This design was run with modified .lib files in place of the original ASAP7 PDK's. Gate delays, capacitances and power were changed (see the excerpt below), so these are not the results of the original ASAP7. The PDK's .lef, .gds and wire RC files are unchanged.

### config.mk
export PLATFORM = asap7
export DESIGN_NAME = parking_gate_ctrl
export DESIGN_NICKNAME = d
export VERILOG_FILES = /design/src/rtl/parking_pkg.sv /design/src/rtl/slot_alloc.sv /design/src/rtl/parking_gate_ctrl.sv
export SDC_FILE = /design/constraint.sdc
export NUM_CORES = 1
export LEC_CHECK = 0
export BC_NLDM_LIB_FILES = /design/modified/asap7sc7p5t_AO_RVT_FF_nldm_211120.lib /design/modified/asap7sc7p5t_INVBUF_RVT_FF_nldm_220122.lib /design/modified/asap7sc7p5t_OA_RVT_FF_nldm_211120.lib /design/modified/asap7sc7p5t_SIMPLE_RVT_FF_nldm_211120.lib /design/modified/asap7sc7p5t_SEQ_RVT_FF_nldm_220123.lib
export BUFFER_PORTS_ARGS = -buffer_cell BUFx2_ASAP7_75t_R
export CORE_ASPECT_RATIO = 2
export CORE_MARGIN = 1.5
export CORE_UTILIZATION = 40
export CORNER = BC
export DETAILED_ROUTE_END_ITERATION = 16
export MAX_ROUTING_LAYER = M5
export PLACE_DENSITY_LB_ADDON = 0.1
export SLEW_MARGIN = 20
export SYNTH_ARGS = -nofsm -noshare
export SYNTH_HDL_FRONTEND = slang
export SYNTH_SLANG_ARGS = --single-unit
### constraint.sdc
# times in ps, capacitances in fF
create_clock -name clk -period 230 [get_ports clk]
set_input_delay 23 -clock clk [delete_from_list [all_inputs] [get_ports clk]]
set_output_delay 23 -clock clk [all_outputs]
set_load 10 [all_outputs]
### src/rtl/parking_pkg.sv
// Shared types and sizing for the four-slot parking gate controller.
// Contents: slot count, slot index / free-count widths, gate FSM state encoding.
// No logic; imported by slot_alloc and parking_gate_ctrl.
package parking_pkg;

    localparam int NUM_SLOTS = 4;
    localparam int SLOT_W    = 2;
    localparam int CNT_W     = 3;

    typedef logic [SLOT_W-1:0]    slot_t;
    typedef logic [NUM_SLOTS-1:0] occ_t;
    typedef logic [CNT_W-1:0]     cnt_t;

    typedef enum logic [1:0] {
        IDLE  = 2'd0,
        OPEN  = 2'd1,
        CLOSE = 2'd2
    } state_t;

endpackage

### src/rtl/slot_alloc.sv
// Slot allocator: lowest free slot index, free-slot count and lot-full flag.
// Latency: purely combinational, zero cycles.
// Ports: occupancy in; lowest_free, free_cnt, full out. No flow control.
module slot_alloc
    import parking_pkg::*;
(
    input  logic [NUM_SLOTS-1:0] occupancy,
    output logic [SLOT_W-1:0]    lowest_free,
    output logic [CNT_W-1:0]     free_cnt,
    output logic                 full
);

    logic found;

    always_comb begin
        lowest_free = '0;
        free_cnt    = '0;
        found       = 1'b0;
        for (int i = 0; i < NUM_SLOTS; i++) begin
            if (!occupancy[i]) begin
                free_cnt = free_cnt + 3'd1;
                // first zero bit scanning upward wins
                if (!found) begin
                    lowest_free = SLOT_W'(i);
                    found       = 1'b1;
                end
            end
        end
        full = &occupancy;
    end

endmodule

### src/rtl/parking_gate_ctrl.sv
// Parking gate sequencer: exit-priority arbitration, lowest-slot allocation, timed gate.
// Latency: grant/occupancy visible one edge after the request; gate open GATE_CYCLES, then one settle cycle.
// Ports: clk/rst, entry_req/exit_req/exit_slot in; gate, grant/deny/err pulses, occupancy status out. Requests ignored while busy.
module parking_gate_ctrl
    import parking_pkg::*;
#(
    parameter int unsigned GATE_CYCLES = 8
)(
    input  logic                 clk,
    input  logic                 rst,
    input  logic                 entry_req,
    input  logic                 exit_req,
    input  logic [SLOT_W-1:0]    exit_slot,
    output logic                 gate_open,
    output logic                 gate_dir,
    output logic                 grant,
    output logic [SLOT_W-1:0]    assigned_slot,
    output logic                 deny,
    output logic                 err,
    output logic [NUM_SLOTS-1:0] occupancy,
    output logic [CNT_W-1:0]     free_cnt,
    output logic                 full,
    output logic                 busy
);

    // counter starts one below the open time so OPEN spans exactly GATE_CYCLES cycles
    localparam logic [7:0] GATE_LOAD = 8'(GATE_CYCLES - 1);

    state_t              state_q, state_d;
    logic [7:0]          cnt_q, cnt_d;
    logic [NUM_SLOTS-1:0] occ_q, occ_d;
    logic [SLOT_W-1:0]   slot_q, slot_d;
    logic                dir_q, dir_d;
    logic                grant_q, grant_d;
    logic                deny_q, deny_d;
    logic                err_q, err_d;
    logic [SLOT_W-1:0]   lowest_free;

    slot_alloc u_slot_alloc (
        .occupancy   (occ_q),
        .lowest_free (lowest_free),
        .free_cnt    (free_cnt),
        .full        (full)
    );

    always_ff @(posedge clk) begin
        if (rst) begin
            state_q <= IDLE;
            cnt_q   <= '0;
            occ_q   <= '0;
            slot_q  <= '0;
            dir_q   <= 1'b0;
            grant_q <= 1'b0;
            deny_q  <= 1'b0;
            err_q   <= 1'b0;
        end else begin
            state_q <= state_d;
            cnt_q   <= cnt_d;
            occ_q   <= occ_d;
            slot_q  <= slot_d;
            dir_q   <= dir_d;
            grant_q <= grant_d;
            deny_q  <= deny_d;
            err_q   <= err_d;
        end
    end

    always_comb begin
        state_d = state_q;
        cnt_d   = cnt_q;
        occ_d   = occ_q;
        slot_d  = slot_q;
        dir_d   = dir_q;
        grant_d = 1'b0;
        deny_d  = 1'b0;
        err_d   = 1'b0;
        unique case (state_q)
            IDLE: begin
                // exit always wins; a bad exit still blocks entry for this cycle
                if (exit_req) begin
                    if (occ_q[exit_slot]) begin
                        occ_d[exit_slot] = 1'b0;
                        grant_d          = 1'b1;
                        dir_d            = 1'b0;
                        cnt_d            = GATE_LOAD;
                        state_d          = OPEN;
                    end else begin
                        err_d = 1'b1;
                    end
                end else if (entry_req) begin
                    if (!full) begin
                        occ_d[lowest_free] = 1'b1;
                        slot_d             = lowest_free;
                        grant_d            = 1'b1;
                        dir_d              = 1'b1;
                        cnt_d              = GATE_LOAD;
                        state_d            = OPEN;
                    end else begin
                        deny_d = 1'b1;
                    end
                end
            end
            OPEN: begin
                if (cnt_q == 8'd0) begin
                    state_d = CLOSE;
                end else begin
                    cnt_d = cnt_q - 8'd1;
                end
            end
            CLOSE:   state_d = IDLE;
            default: state_d = IDLE;
        endcase
    end

    assign gate_open     = (state_q == OPEN);
    assign busy          = (state_q != IDLE);
    assign gate_dir      = dir_q;
    assign grant         = grant_q;
    assign deny          = deny_q;
    assign err           = err_q;
    assign assigned_slot = slot_q;
    assign occupancy     = occ_q;

endmodule

### asap7_excerpts/config.mk
# Some lines of asap7/config.mk
# A value set with ?= is a default, which the design's own settings replace.
export DONT_USE_CELLS          = *x1p*_ASAP7* *xp*_ASAP7*
export DONT_USE_CELLS          += SDF* ICG*
export IO_PLACER_H             ?= M4
export IO_PLACER_V             ?= M5
export MIN_ROUTING_LAYER       ?= M2
export MIN_CLK_ROUTING_LAYER   ?= M4
export MAX_ROUTING_LAYER       ?= M7
### asap7_excerpts/tech.lef
# Some lines of asap7/lef/asap7_tech_1x_201209.lef
LAYER M2
  TYPE ROUTING ;
  DIRECTION HORIZONTAL ;
  WIDTH 0.018 ;
  PITCH 0.045 0.036 ;
END M2
LAYER M3
  TYPE ROUTING ;
  DIRECTION VERTICAL ;
  PITCH 0.036 ;
  WIDTH 0.018 ;
END M3
LAYER M4
  TYPE ROUTING ;
  DIRECTION HORIZONTAL ;
  PITCH 0.048 ;
  WIDTH 0.024 ;
END M4
LAYER M5
  TYPE ROUTING ;
  DIRECTION VERTICAL ;
  PITCH 0.048 ;
  WIDTH 0.024 ;
END M5
LAYER M6
  TYPE ROUTING ;
  DIRECTION HORIZONTAL ;
  PITCH 0.064 ;
  WIDTH 0.032 ;
END M6
LAYER M7
  TYPE ROUTING ;
  DIRECTION VERTICAL ;
  PITCH 0.064 ;
  WIDTH 0.032 ;
  TYPE ROUTING ;
  DIRECTION VERTICAL ;
END M7
# Some lines of asap7/lef/asap7sc7p5t_28_R_1x_220121a.lef
SITE asap7sc7p5t
  CLASS CORE ;
  SIZE 0.054 BY 0.270 ;
END asap7sc7p5t
### asap7_excerpts/setRC.tcl
# Some lines of asap7/setRC.tcl
# Resistance in kohm and capacitance in fF, per um of wire. Final timing uses extracted values instead.
set_layer_rc -layer M2 -resistance 4.62311E-02 -capacitance 1.84542E-01
set_layer_rc -layer M3 -resistance 3.63251E-02 -capacitance 1.53955E-01
set_layer_rc -layer M4 -resistance 2.03083E-02 -capacitance 1.89434E-01
set_layer_rc -layer M5 -resistance 1.93005E-02 -capacitance 1.71593E-01
set_layer_rc -layer M6 -resistance 1.18619E-02 -capacitance 1.76146E-01
set_layer_rc -layer M7 -resistance 1.25311E-02 -capacitance 1.47030E-01
set_wire_rc -signal -resistance 3.23151E-02 -capacitance 1.73323E-01
set_wire_rc -clock -resistance 5.13971E-02 -capacitance 1.44549E-01
### asap7_excerpts/modified/cells.lib
/* modified .lib (not the original values) */
/* Excerpt of the modified library that the flow read. Cells: for some kinds of gate, the type with
   the most total area after synthesis. It also covers part of the worst setup path after synthesis.
   Delay tables are given for some arcs of that path, cut to the rows and columns near its slews and
   loads. Of an arc's conditions, only those that set its delay on the path are kept. Further tables
   are examples, with their first few index points only. All files have the units and conditions of
   the first. Other cells, attributes and tables are omitted. */
/* /design/modified/asap7sc7p5t_AO_RVT_FF_nldm_211120.lib (modified) */
library (asap7sc7p5t_AO_RVT_FF_nldm_211120) {
  delay_model : table_lookup;
  capacitive_load_unit (1,ff);
  leakage_power_unit : "1pW";
  time_unit : "1ps";
  voltage_unit : "1V";
  input_threshold_pct_fall : 50;
  input_threshold_pct_rise : 50;
  nom_voltage : 0.77;
  output_threshold_pct_fall : 50;
  output_threshold_pct_rise : 50;
  slew_lower_threshold_pct_fall : 10;
  slew_lower_threshold_pct_rise : 10;
  slew_upper_threshold_pct_fall : 90;
  slew_upper_threshold_pct_rise : 90;
  lu_table_template (delay_template_7x7_x1) {
    variable_1 : input_net_transition;
    variable_2 : total_output_net_capacitance;
  }
  power_lut_template (power_template_7x7_x1) {
    variable_1 : input_transition_time;
    variable_2 : total_output_net_capacitance;
  }
  cell (AO21x1_ASAP7_75t_R) {
    area : 0.08748;
    leakage_power () {
      value : 89.3965;
    }
    pin (Y) {
      direction : output;
      function : "(A1 * A2) + (B)";
      internal_power () {
        related_pin : "B";
        when : "(!A1 * !A2)";
        rise_power (power_template_7x7_x1) {
          index_1 ("5, 10");
          index_2 ("0.72, 1.44, 2.88");
          values ( \
            "0.16816, 0.176071, 0.182932", \
            "0.160086, 0.166595, 0.173696" \
          );
        }
      }
    }
    pin (A1) {
      direction : input;
      capacitance : 0.496006;
    }
    pin (A2) {
      direction : input;
      capacitance : 0.507338;
    }
    pin (B) {
      direction : input;
      capacitance : 0.50757;
    }
  }
  cell (AOI211x1_ASAP7_75t_R) {
    area : 0.17496;
    pin (Y) {
      direction : output;
      function : "(!A1 * !B * !C) + (!A2 * !B * !C)";
      timing () {
        related_pin : "B";
        timing_sense : negative_unate;
        timing_type : combinational;
        when : "(!A1 * A2 * !C)";
        cell_fall (delay_template_7x7_x1) {
          index_1 ("10, 20");
          index_2 ("2.88, 5.76");
          values ( \
            "11.0225, 16.6286", \
            "13.6978, 19.3149" \
          );
        }
      }
    }
    pin (A1) {
      direction : input;
      capacitance : 0.732616;
    }
    pin (A2) {
      direction : input;
      capacitance : 0.7976;
    }
    pin (B) {
      direction : input;
      capacitance : 0.780058;
    }
    pin (C) {
      direction : input;
      capacitance : 0.847744;
    }
  }
}
/* /design/modified/asap7sc7p5t_INVBUF_RVT_FF_nldm_220122.lib (modified) */
library (asap7sc7p5t_INVBUF_RVT_FF_nldm_211120) {
  lu_table_template (delay_template_7x7_x1) {
    variable_1 : input_net_transition;
    variable_2 : total_output_net_capacitance;
  }
  power_lut_template (power_template_7x7_x1) {
    variable_1 : input_transition_time;
    variable_2 : total_output_net_capacitance;
  }
  cell (BUFx3_ASAP7_75t_R) {
    area : 0.08748;
    pin (Y) {
      direction : output;
      function : "A";
      timing () {
        related_pin : "A";
        timing_sense : positive_unate;
        timing_type : combinational;
        cell_rise (delay_template_7x7_x1) {
          index_1 ("5, 10");
          index_2 ("1.44, 2.88");
          values ( \
            "9.0473, 10.3511", \
            "10.2397, 11.5265" \
          );
        }
      }
    }
    pin (A) {
      direction : input;
      capacitance : 0.506264;
    }
  }
  cell (BUFx6f_ASAP7_75t_R) {
    area : 0.1458;
    leakage_power () {
      value : 607.967;
    }
    pin (Y) {
      direction : output;
      function : "A";
    }
    pin (A) {
      direction : input;
      capacitance : 0.973207;
    }
  }
  cell (INVx1_ASAP7_75t_R) {
    area : 0.04374;
    leakage_power () {
      value : 60.6661;
    }
    pin (Y) {
      direction : output;
      function : "!A";
      timing () {
        related_pin : "A";
        timing_sense : negative_unate;
        timing_type : combinational;
        cell_rise (delay_template_7x7_x1) {
          index_1 ("10, 20, 40, 80");
          index_2 ("5.76, 11.52, 23.04");
          values ( \
            "22.8122, 39.8545, 73.8808", \
            "26.756, 43.7442, 77.6911", \
            "34.5877, 51.8452, 85.9278", \
            "46.5597, 67.4537, 101.656" \
          );
        }
      }
      internal_power () {
        related_pin : "A";
        rise_power (power_template_7x7_x1) {
          index_1 ("5, 10");
          index_2 ("0.72, 1.44, 2.88");
          values ( \
            "0.135819, 0.139881, 0.143214", \
            "0.130771, 0.133215, 0.13569" \
          );
        }
      }
    }
    pin (A) {
      direction : input;
      capacitance : 0.60167;
    }
  }
}
/* /design/modified/asap7sc7p5t_OA_RVT_FF_nldm_211120.lib (modified) */
library (asap7sc7p5t_OA_RVT_FF_nldm_211120) {
  lu_table_template (delay_template_7x7_x1) {
    variable_1 : input_net_transition;
    variable_2 : total_output_net_capacitance;
  }
  cell (OA21x2_ASAP7_75t_R) {
    area : 0.10206;
    leakage_power () {
      value : 281.775;
    }
    pin (Y) {
      direction : output;
      function : "(A1 * B) + (A2 * B)";
      timing () {
        related_pin : "A2";
        timing_sense : positive_unate;
        timing_type : combinational;
        cell_rise (delay_template_7x7_x1) {
          index_1 ("10, 20, 40, 80");
          index_2 ("1.44, 2.88");
          values ( \
            "19.5793, 22.5753", \
            "22.7962, 25.7844", \
            "27.1973, 30.2636", \
            "33.0269, 36.1439" \
          );
        }
      }
    }
    pin (A1) {
      direction : input;
      capacitance : 0.414299;
    }
    pin (A2) {
      direction : input;
      capacitance : 0.434488;
    }
    pin (B) {
      direction : input;
      capacitance : 0.426335;
    }
  }
}
/* /design/modified/asap7sc7p5t_SIMPLE_RVT_FF_nldm_211120.lib (modified) */
library (asap7sc7p5t_SIMPLE_RVT_FF_nldm_250407) {
  lu_table_template (delay_template_7x7) {
    variable_1 : input_net_transition;
    variable_2 : total_output_net_capacitance;
  }
  cell (AND3x1_ASAP7_75t_R) {
    area : 0.08748;
    cell_leakage_power : 89.6304;
    leakage_power () {
      value : 89.6304;
    }
    pin (Y) {
      direction : output;
      function : "(A * B * C)";
      timing () {
        related_pin : "A";
        timing_sense : positive_unate;
        timing_type : combinational;
        cell_rise (delay_template_7x7) {
          index_1 ("5, 10, 20");
          index_2 ("0.72, 1.44, 2.88");
          values ( \
            "17.1568, 19.9452, 24.7066", \
            "18.5246, 21.2975, 26.0515", \
            "21.2359, 24.0233, 28.7923" \
          );
        }
      }
    }
    pin (A) {
      direction : input;
      capacitance : 0.574923;
    }
    pin (B) {
      direction : input;
      capacitance : 0.538953;
    }
    pin (C) {
      direction : input;
      capacitance : 0.567967;
    }
  }
  cell (FAx1_ASAP7_75t_R) {
    area : 0.20412;
    cell_leakage_power : 199.239;
    leakage_power () {
      value : 199.239;
    }
    pin (CON) {
      direction : output;
      function : "(!A * !B) + (!A * !CI) + (!B * !CI)";
      timing () {
        related_pin : "A";
        timing_sense : negative_unate;
        timing_type : combinational;
        cell_rise (delay_template_7x7) {
          index_1 ("5, 10, 20");
          index_2 ("0.72, 1.44, 2.88");
          values ( \
            "15.1698, 19.2521, 27.3269", \
            "16.6324, 20.7284, 28.8273", \
            "19.308, 23.4038, 31.523" \
          );
        }
      }
    }
    pin (SN) {
      direction : output;
      function : "(A * B * !CI) + (A * !B * CI) + (!A * B * CI) + (!A * !B * !CI)";
    }
    pin (A) {
      direction : input;
      capacitance : 1.57333;
    }
    pin (B) {
      direction : input;
      capacitance : 1.72632;
    }
    pin (CI) {
      direction : input;
      capacitance : 1.27149;
    }
  }
  cell (NAND2x1_ASAP7_75t_R) {
    area : 0.08748;
    cell_leakage_power : 171.604;
    leakage_power () {
      value : 171.604;
    }
    pin (Y) {
      direction : output;
      function : "(!A) + (!B)";
      timing () {
        related_pin : "A";
        timing_sense : negative_unate;
        timing_type : combinational;
        cell_rise (delay_template_7x7) {
          index_1 ("40, 80, 160");
          index_2 ("1.44, 2.88");
          values ( \
            "20.9427, 26.6213", \
            "28.5339, 36.0131", \
            "39.8974, 49.744" \
          );
        }
      }
    }
    pin (A) {
      direction : input;
      capacitance : 1.06819;
    }
    pin (B) {
      direction : input;
      capacitance : 1.06974;
    }
  }
  cell (NOR2x1_ASAP7_75t_R) {
    area : 0.08748;
    cell_leakage_power : 103.673;
    leakage_power () {
      value : 103.673;
    }
    pin (Y) {
      direction : output;
      function : "(!A * !B)";
      timing () {
        related_pin : "A";
        timing_sense : negative_unate;
        timing_type : combinational;
        cell_rise (delay_template_7x7) {
          index_1 ("5, 10");
          index_2 ("0.72, 1.44, 2.88");
          values ( \
            "6.38392, 8.16131, 11.6376", \
            "7.53061, 9.36473, 12.8585" \
          );
        }
      }
    }
    pin (A) {
      direction : input;
      capacitance : 0.958707;
    }
    pin (B) {
      direction : input;
      capacitance : 0.971687;
    }
  }
  cell (OR4x1_ASAP7_75t_R) {
    area : 0.10206;
    cell_leakage_power : 86.0455;
    leakage_power () {
      value : 86.0455;
    }
    pin (Y) {
      direction : output;
      function : "(A) + (B) + (C) + (D)";
      timing () {
        related_pin : "A";
        timing_sense : positive_unate;
        timing_type : combinational;
        cell_rise (delay_template_7x7) {
          index_1 ("5, 10");
          index_2 ("0.72, 1.44, 2.88");
          values ( \
            "7.24975, 8.74663, 11.5539", \
            "8.28562, 9.7843, 12.5998" \
          );
        }
      }
    }
    pin (A) {
      direction : input;
      capacitance : 0.617514;
    }
    pin (B) {
      direction : input;
      capacitance : 0.576826;
    }
    pin (C) {
      direction : input;
      capacitance : 0.575594;
    }
    pin (D) {
      direction : input;
      capacitance : 0.592616;
    }
  }
  cell (XNOR2x2_ASAP7_75t_R) {
    area : 0.16038;
    cell_leakage_power : 231.548;
    leakage_power () {
      value : 231.548;
    }
    pin (Y) {
      direction : output;
      function : "(A * B) + (!A * !B)";
      timing () {
        related_pin : "A";
        timing_sense : non_unate;
        timing_type : combinational;
        cell_rise (delay_template_7x7) {
          index_1 ("5, 10, 20");
          index_2 ("1.44, 2.88");
          values ( \
            "17.0029, 18.8622", \
            "17.9504, 19.8141", \
            "19.6086, 21.4699" \
          );
        }
      }
    }
    pin (A) {
      direction : input;
      capacitance : 0.898259;
    }
    pin (B) {
      direction : input;
      capacitance : 0.841902;
    }
  }
}
/* /design/modified/asap7sc7p5t_SEQ_RVT_FF_nldm_220123.lib (modified) */
library (asap7sc7p5t_SEQ_RVT_FF_nldm_220123) {
  lu_table_template (delay_template_7x7) {
    variable_1 : input_net_transition;
    variable_2 : total_output_net_capacitance;
  }
  power_lut_template (passive_power_template_7x1) {
    variable_1 : input_transition_time;
  }
  cell (DFFHQNx1_ASAP7_75t_R) {
    area : 0.2916;
    leakage_power () {
      value : 188.373;
    }
    pin (QN) {
      direction : output;
      function : "IQN";
      timing () {
        related_pin : "CLK";
        timing_sense : non_unate;
        timing_type : rising_edge;
        cell_fall (delay_template_7x7) {
          index_1 ("5, 10");
          index_2 ("2.88, 5.76");
          values ( \
            "33.2524, 40.3404", \
            "34.476, 41.5632" \
          );
        }
      }
    }
    pin (CLK) {
      direction : input;
      capacitance : 0.51679;
      internal_power () {
        when : "(!D * !QN)";
        fall_power (passive_power_template_7x1) {
          index_1 ("5, 10, 20");
          values ( \
            "0.547454, 0.543034, 0.539102" \
          );
        }
      }
    }
    pin (D) {
      direction : input;
      capacitance : 0.615136;
    }
    ff (IQN,IQNN) {
      clocked_on : "CLK";
      next_state : "!D";
    }
  }
}
Results with the modified .lib:
## The excerpt's cells in the synthesized netlist

Cells by type:

| cell type | count | area (um^2) |
|---|---|---|
| DFFHQNx1 | 20 | 5.832 |
| INVx1 | 27 | 1.181 |
| AO21x1 | 10 | 0.875 |
| AND3x1 | 9 | 0.787 |
| OA21x2 | 7 | 0.714 |
| XNOR2x2 | 4 | 0.642 |
| AOI211x1 | 3 | 0.525 |
| BUFx6f | 3 | 0.437 |
| NAND2x1 | 5 | 0.437 |
| OR4x1 | 4 | 0.408 |
| BUFx3 | 3 | 0.262 |
| FAx1 | 1 | 0.204 |
| NOR2x1 | 2 | 0.175 |
| other types (17) | 44 | 4.709 |
| all cells | 142 | 17.190 |

## Worst setup path after synthesis, arc by arc

Ideal clock, no wire load.

- Path kind: register -> register
- Clock arrival at the launching flip-flop: 0.0 ps

Arc by arc:

| cell type | pins | edges | input transition (ps) | fanout | load (fF) | arc delay (ps) |
|---|---|---|---|---|---|---|
| DFFHQNx1 | CLK->QN | rise->fall | 0.0 | 6 | 4.15 | 35.2 |
| INVx1 | A->Y | fall->rise | 24.6 | 4 | 11.27 | 44.9 |
| OA211x2 | A2->Y | rise->rise | 78.2 | 2 | 1.48 | 38.3 |
| AOI211x1 | B->Y | rise->fall | 14.0 | 9 | 5.35 | 16.9 |
| NAND2x1 | A->Y | fall->rise | 47.4 | 5 | 2.68 | 27.5 |
| OA21x2 | A2->Y | rise->rise | 31.7 | 1 | 0.51 | 23.4 |
| BUFx3 | A->Y | rise->rise | 7.7 | 1 | 0.62 | 9.0 |

- Data arrival time: 195.1 ps
- Data required time: 218.2 ps
- Slack: 23.1 ps

Results with the modified .lib:
==> out/qor.txt <==
CP required -> 207 ps
CTS tree -> built
Final period util -> 89.3%
Maxcap violations -> 0
Die W -> 7.64 um
# rows -> 33
TritonCTS Buffers -> 3
Resized Gates After CTS -> 0
Seq/Total Area, Yosys -> 33.9%
Net Sw Frac -> 38.1%
Initial Utilization -> 42.0%
DRC -> 0
Fillers -> 237
First-pass GRT wire length -> 570 um
N_diodes -> 0
Max-slew violations -> 0
Die Y -> 12.3 um
NumNets Final -> 165
Peak supply drop -> 4.46 mV
PD cells -> 15800 nW/um^2
Hold depth -> 2
Routed wire length per instance -> 1.57 um
RSZ-0062 raised after global routing -> no
Synthesized net count -> 149
Fraction of registers with async set/reset -> 0%
Htree depth -> 1
Max transition margin -> 79.5%
Vias/cell -> 5.49
Setup TNS -> 0 ps
Post-route M2 wirelength -> 114 um
Vias after detailed routing -> 1224
Worst Setup End Kind -> output pin
Final Critical Period -> 205 ps
DR WL M3 -> 207 um
Final Hold Vio Count -> 0
Reg2reg path depth -> 5
Pint -> 197 uW
Post-detail-place hpwl -> 287 um
Number of synthesized register bits -> 20
Later-pin clock latency in the skew report -> 26 ps
Final Core Density -> 49.2%
Startpoint Class -> register
I/O pins -> 22
Number of DRC markers in iteration 0 -> 33
Clock Skews -> 2.16 ps
Switching pwr -> 121 uW
Largest net degree at the start of global routing -> 15
HP Class -> primary input to register
Post-synthesis area per instance -> 0.121 sq um
CTS root buf -> BUFx2
ANT nets after route -> 0
Warnings, synthesis -> 1
TritonRoute pass-1 iters -> 2
Comb power frac -> 37.5%
Worst-margin pin slew -> 65.8 ps
Max frequency -> 4.87 GHz
Worst Setup Path Type -> register to output pin
Wirelength, routed -> 351 um
Total global-route track usage -> 6.15%
Layout cell share with drive strength beyond 1 -> 37.6%
Synth unique cells -> 30
CTS max path bufs -> 2
I/O Buffers -> 21
Endpoints failing setup -> 0
Synthesized area -> 17.2 sq um
Status -> finished, final reports clean
Most used DFF post-synth -> DFFHQNx1
Clock Sinks -> 20
Worst-path clk slew -> 19 ps
Crit Path Max Fanout -> 8
Vias in the first global route -> 1227
Clock share of power -> 25.1%
Hold buffer count at CTS -> 0
P_leak -> 19.4 nW
Arrival @ worst endpoint -> 182 ps
Die ar. -> 93.7 sq um
Final GP Congestion -> 0.566
Reg power frac -> 37.5%
Total global routing overflow -> 0
Core area -> 40.9 sq um
Synthesized instance count -> 142
Area Overhead vs Synth -> 17.0%
M4 routed WL -> 14 um
# Post-CTS Setup Buffers -> 0
flip-flops by register name, summed over array words and instances, names as in the netlist:
register and cells:
cnt_q 8, state_q 2, err 1, occupancy 4, gate_dir 1, grant 1, deny 1, assigned_slot 2
path summary, 6_finish.rpt:
check / startpoint / slack [ps] / end
hold / removal: rst / 8 / occupancy[3]
setup reg to reg: state_q[1] / 44 / cnt_q[0]
hold reg to reg: cnt_q[3] / 36 / cnt_q[3]
setup / recovery: occupancy[1] / 25 / free_cnt[1]
power by group through the flow:
stage / Sequential, mW / Combinational, mW / Clock [mW]
final: 0.119 / 0.119 / 0.0797
after global routing: 0.120 / 0.124 / 0.0843
after CTS: 0.119 / 0.120 / 0.0809
after detailed placement: 0.123 / 0.119 / 0
after global placement: 0.123 / 0.119 / 0
after floorplan: 0.122 / 0.106 / 0
stage by stage:
stage / hold slack, ps / cell area (sq um) / setup slack [ps] / instances / total power [mW]
6_report: 7.86 / 20.1 / 24.5 / 223 / 0.318
5_1_grt: 7.41 / 20.1 / 16.7 / 223 / 0.328
4_1_cts: 7.63 / 20.1 / 24.4 / 223 / 0.320
3_5_place_dp: 35.4 / 19.7 / 44.5 / 219 / 0.242
3_3_place_gp: 34.7 / 19.7 / 48.0 / 219 / 0.242
2_1_floorplan: 32.5 / 17.2 / 23.1 / 142 / 0.227
layout make-up:
cell class / instances / area (sq um) / area share, %
clock buffer: 4 / 0.452 / 2.25
timing repair buffer: 21 / 1.53 / 7.61
multi-input combinational: 84 / 9.13 / 45.4
inverter: 28 / 1.24 / 6.16
sequential: 20 / 5.83 / 29.0
tap: 66 / 1.92 / 9.57
cell usage after synthesis, types with 3 or more instances:
| cell type | instances | area share [%] |
|---|---|---|
| AND2x2 | 6 | 3.1 |
| AND3x1 | 9 | 4.6 |
| AND4x1 | 6 | 3.6 |
| AND4x2 | 4 | 2.7 |
| AO21x1 | 10 | 5.1 |
| AOI211x1 | 3 | 3.1 |
| BUFx2 | 4 | 1.7 |
| BUFx3 | 3 | 1.5 |
| BUFx6f | 3 | 2.5 |
| DFFHQNx1 | 20 | 34 |
| INVx1 | 27 | 6.9 |
| NAND2x1 | 5 | 2.5 |
| OA211x2 | 4 | 2.7 |
| OA21x2 | 7 | 4.2 |
| OR2x2 | 3 | 1.5 |
| OR3x1 | 3 | 1.5 |
| OR4x1 | 4 | 2.4 |
| XNOR2x2 | 4 | 3.7 |
cell families (layout without fill, tap and decap cells):
group,Yosys count,count (layout),synth area share (%)
flops,20,20,33.9
compound gates,31,31,21.1
xor+xnor,4,4,3.73
fa+ha+maj,1,1,1.19
simple gates,48,48,27.1
buf+inv,38,53,13.0
layout by cell type (no fill, tap or decap), types with 2 or more instances in the layout:
cell type / netlist / routed
AND2x2: 6 / 6
AND3x1: 9 / 9
AND4x1: 6 / 6
AND4x2: 4 / 4
AND5x1: 2 / 2
AO21x1: 10 / 10
AOI211x1: 3 / 3
AOI21x1: 2 / 2
BUFx2: 4 / 24
DFFHQNx1: 20 / 20
INVx1: 27 / 27
NAND2x1: 5 / 5
NOR2x1: 2 / 2
OA211x2: 4 / 4
OA21x2: 7 / 7
OAI21x1: 2 / 2
OR2x2: 3 / 3
OR3x1: 3 / 3
OR4x1: 4 / 4
OR4x2: 2 / 2
XNOR2x2: 4 / 4
metal layers:
layer  global-route usage, %  share of wire (%)  vias to the layer above
M3                      11.7                 59                       43
M4                      1.10                4.0                       13
M1                         -                  -                      509
M5                      1.82                4.0                        0
M2                      7.89                 32                      659
M7                         -                  0                        -
M6                         -                  0                        0
worst max-delay path: stages (launching register included):
cell and delay, ps:
DFFHQNx1 47, FAx1 57, NOR2x1 12, XNOR2x2 21
BUFx2 19
(Power assumes the default switching activity.)
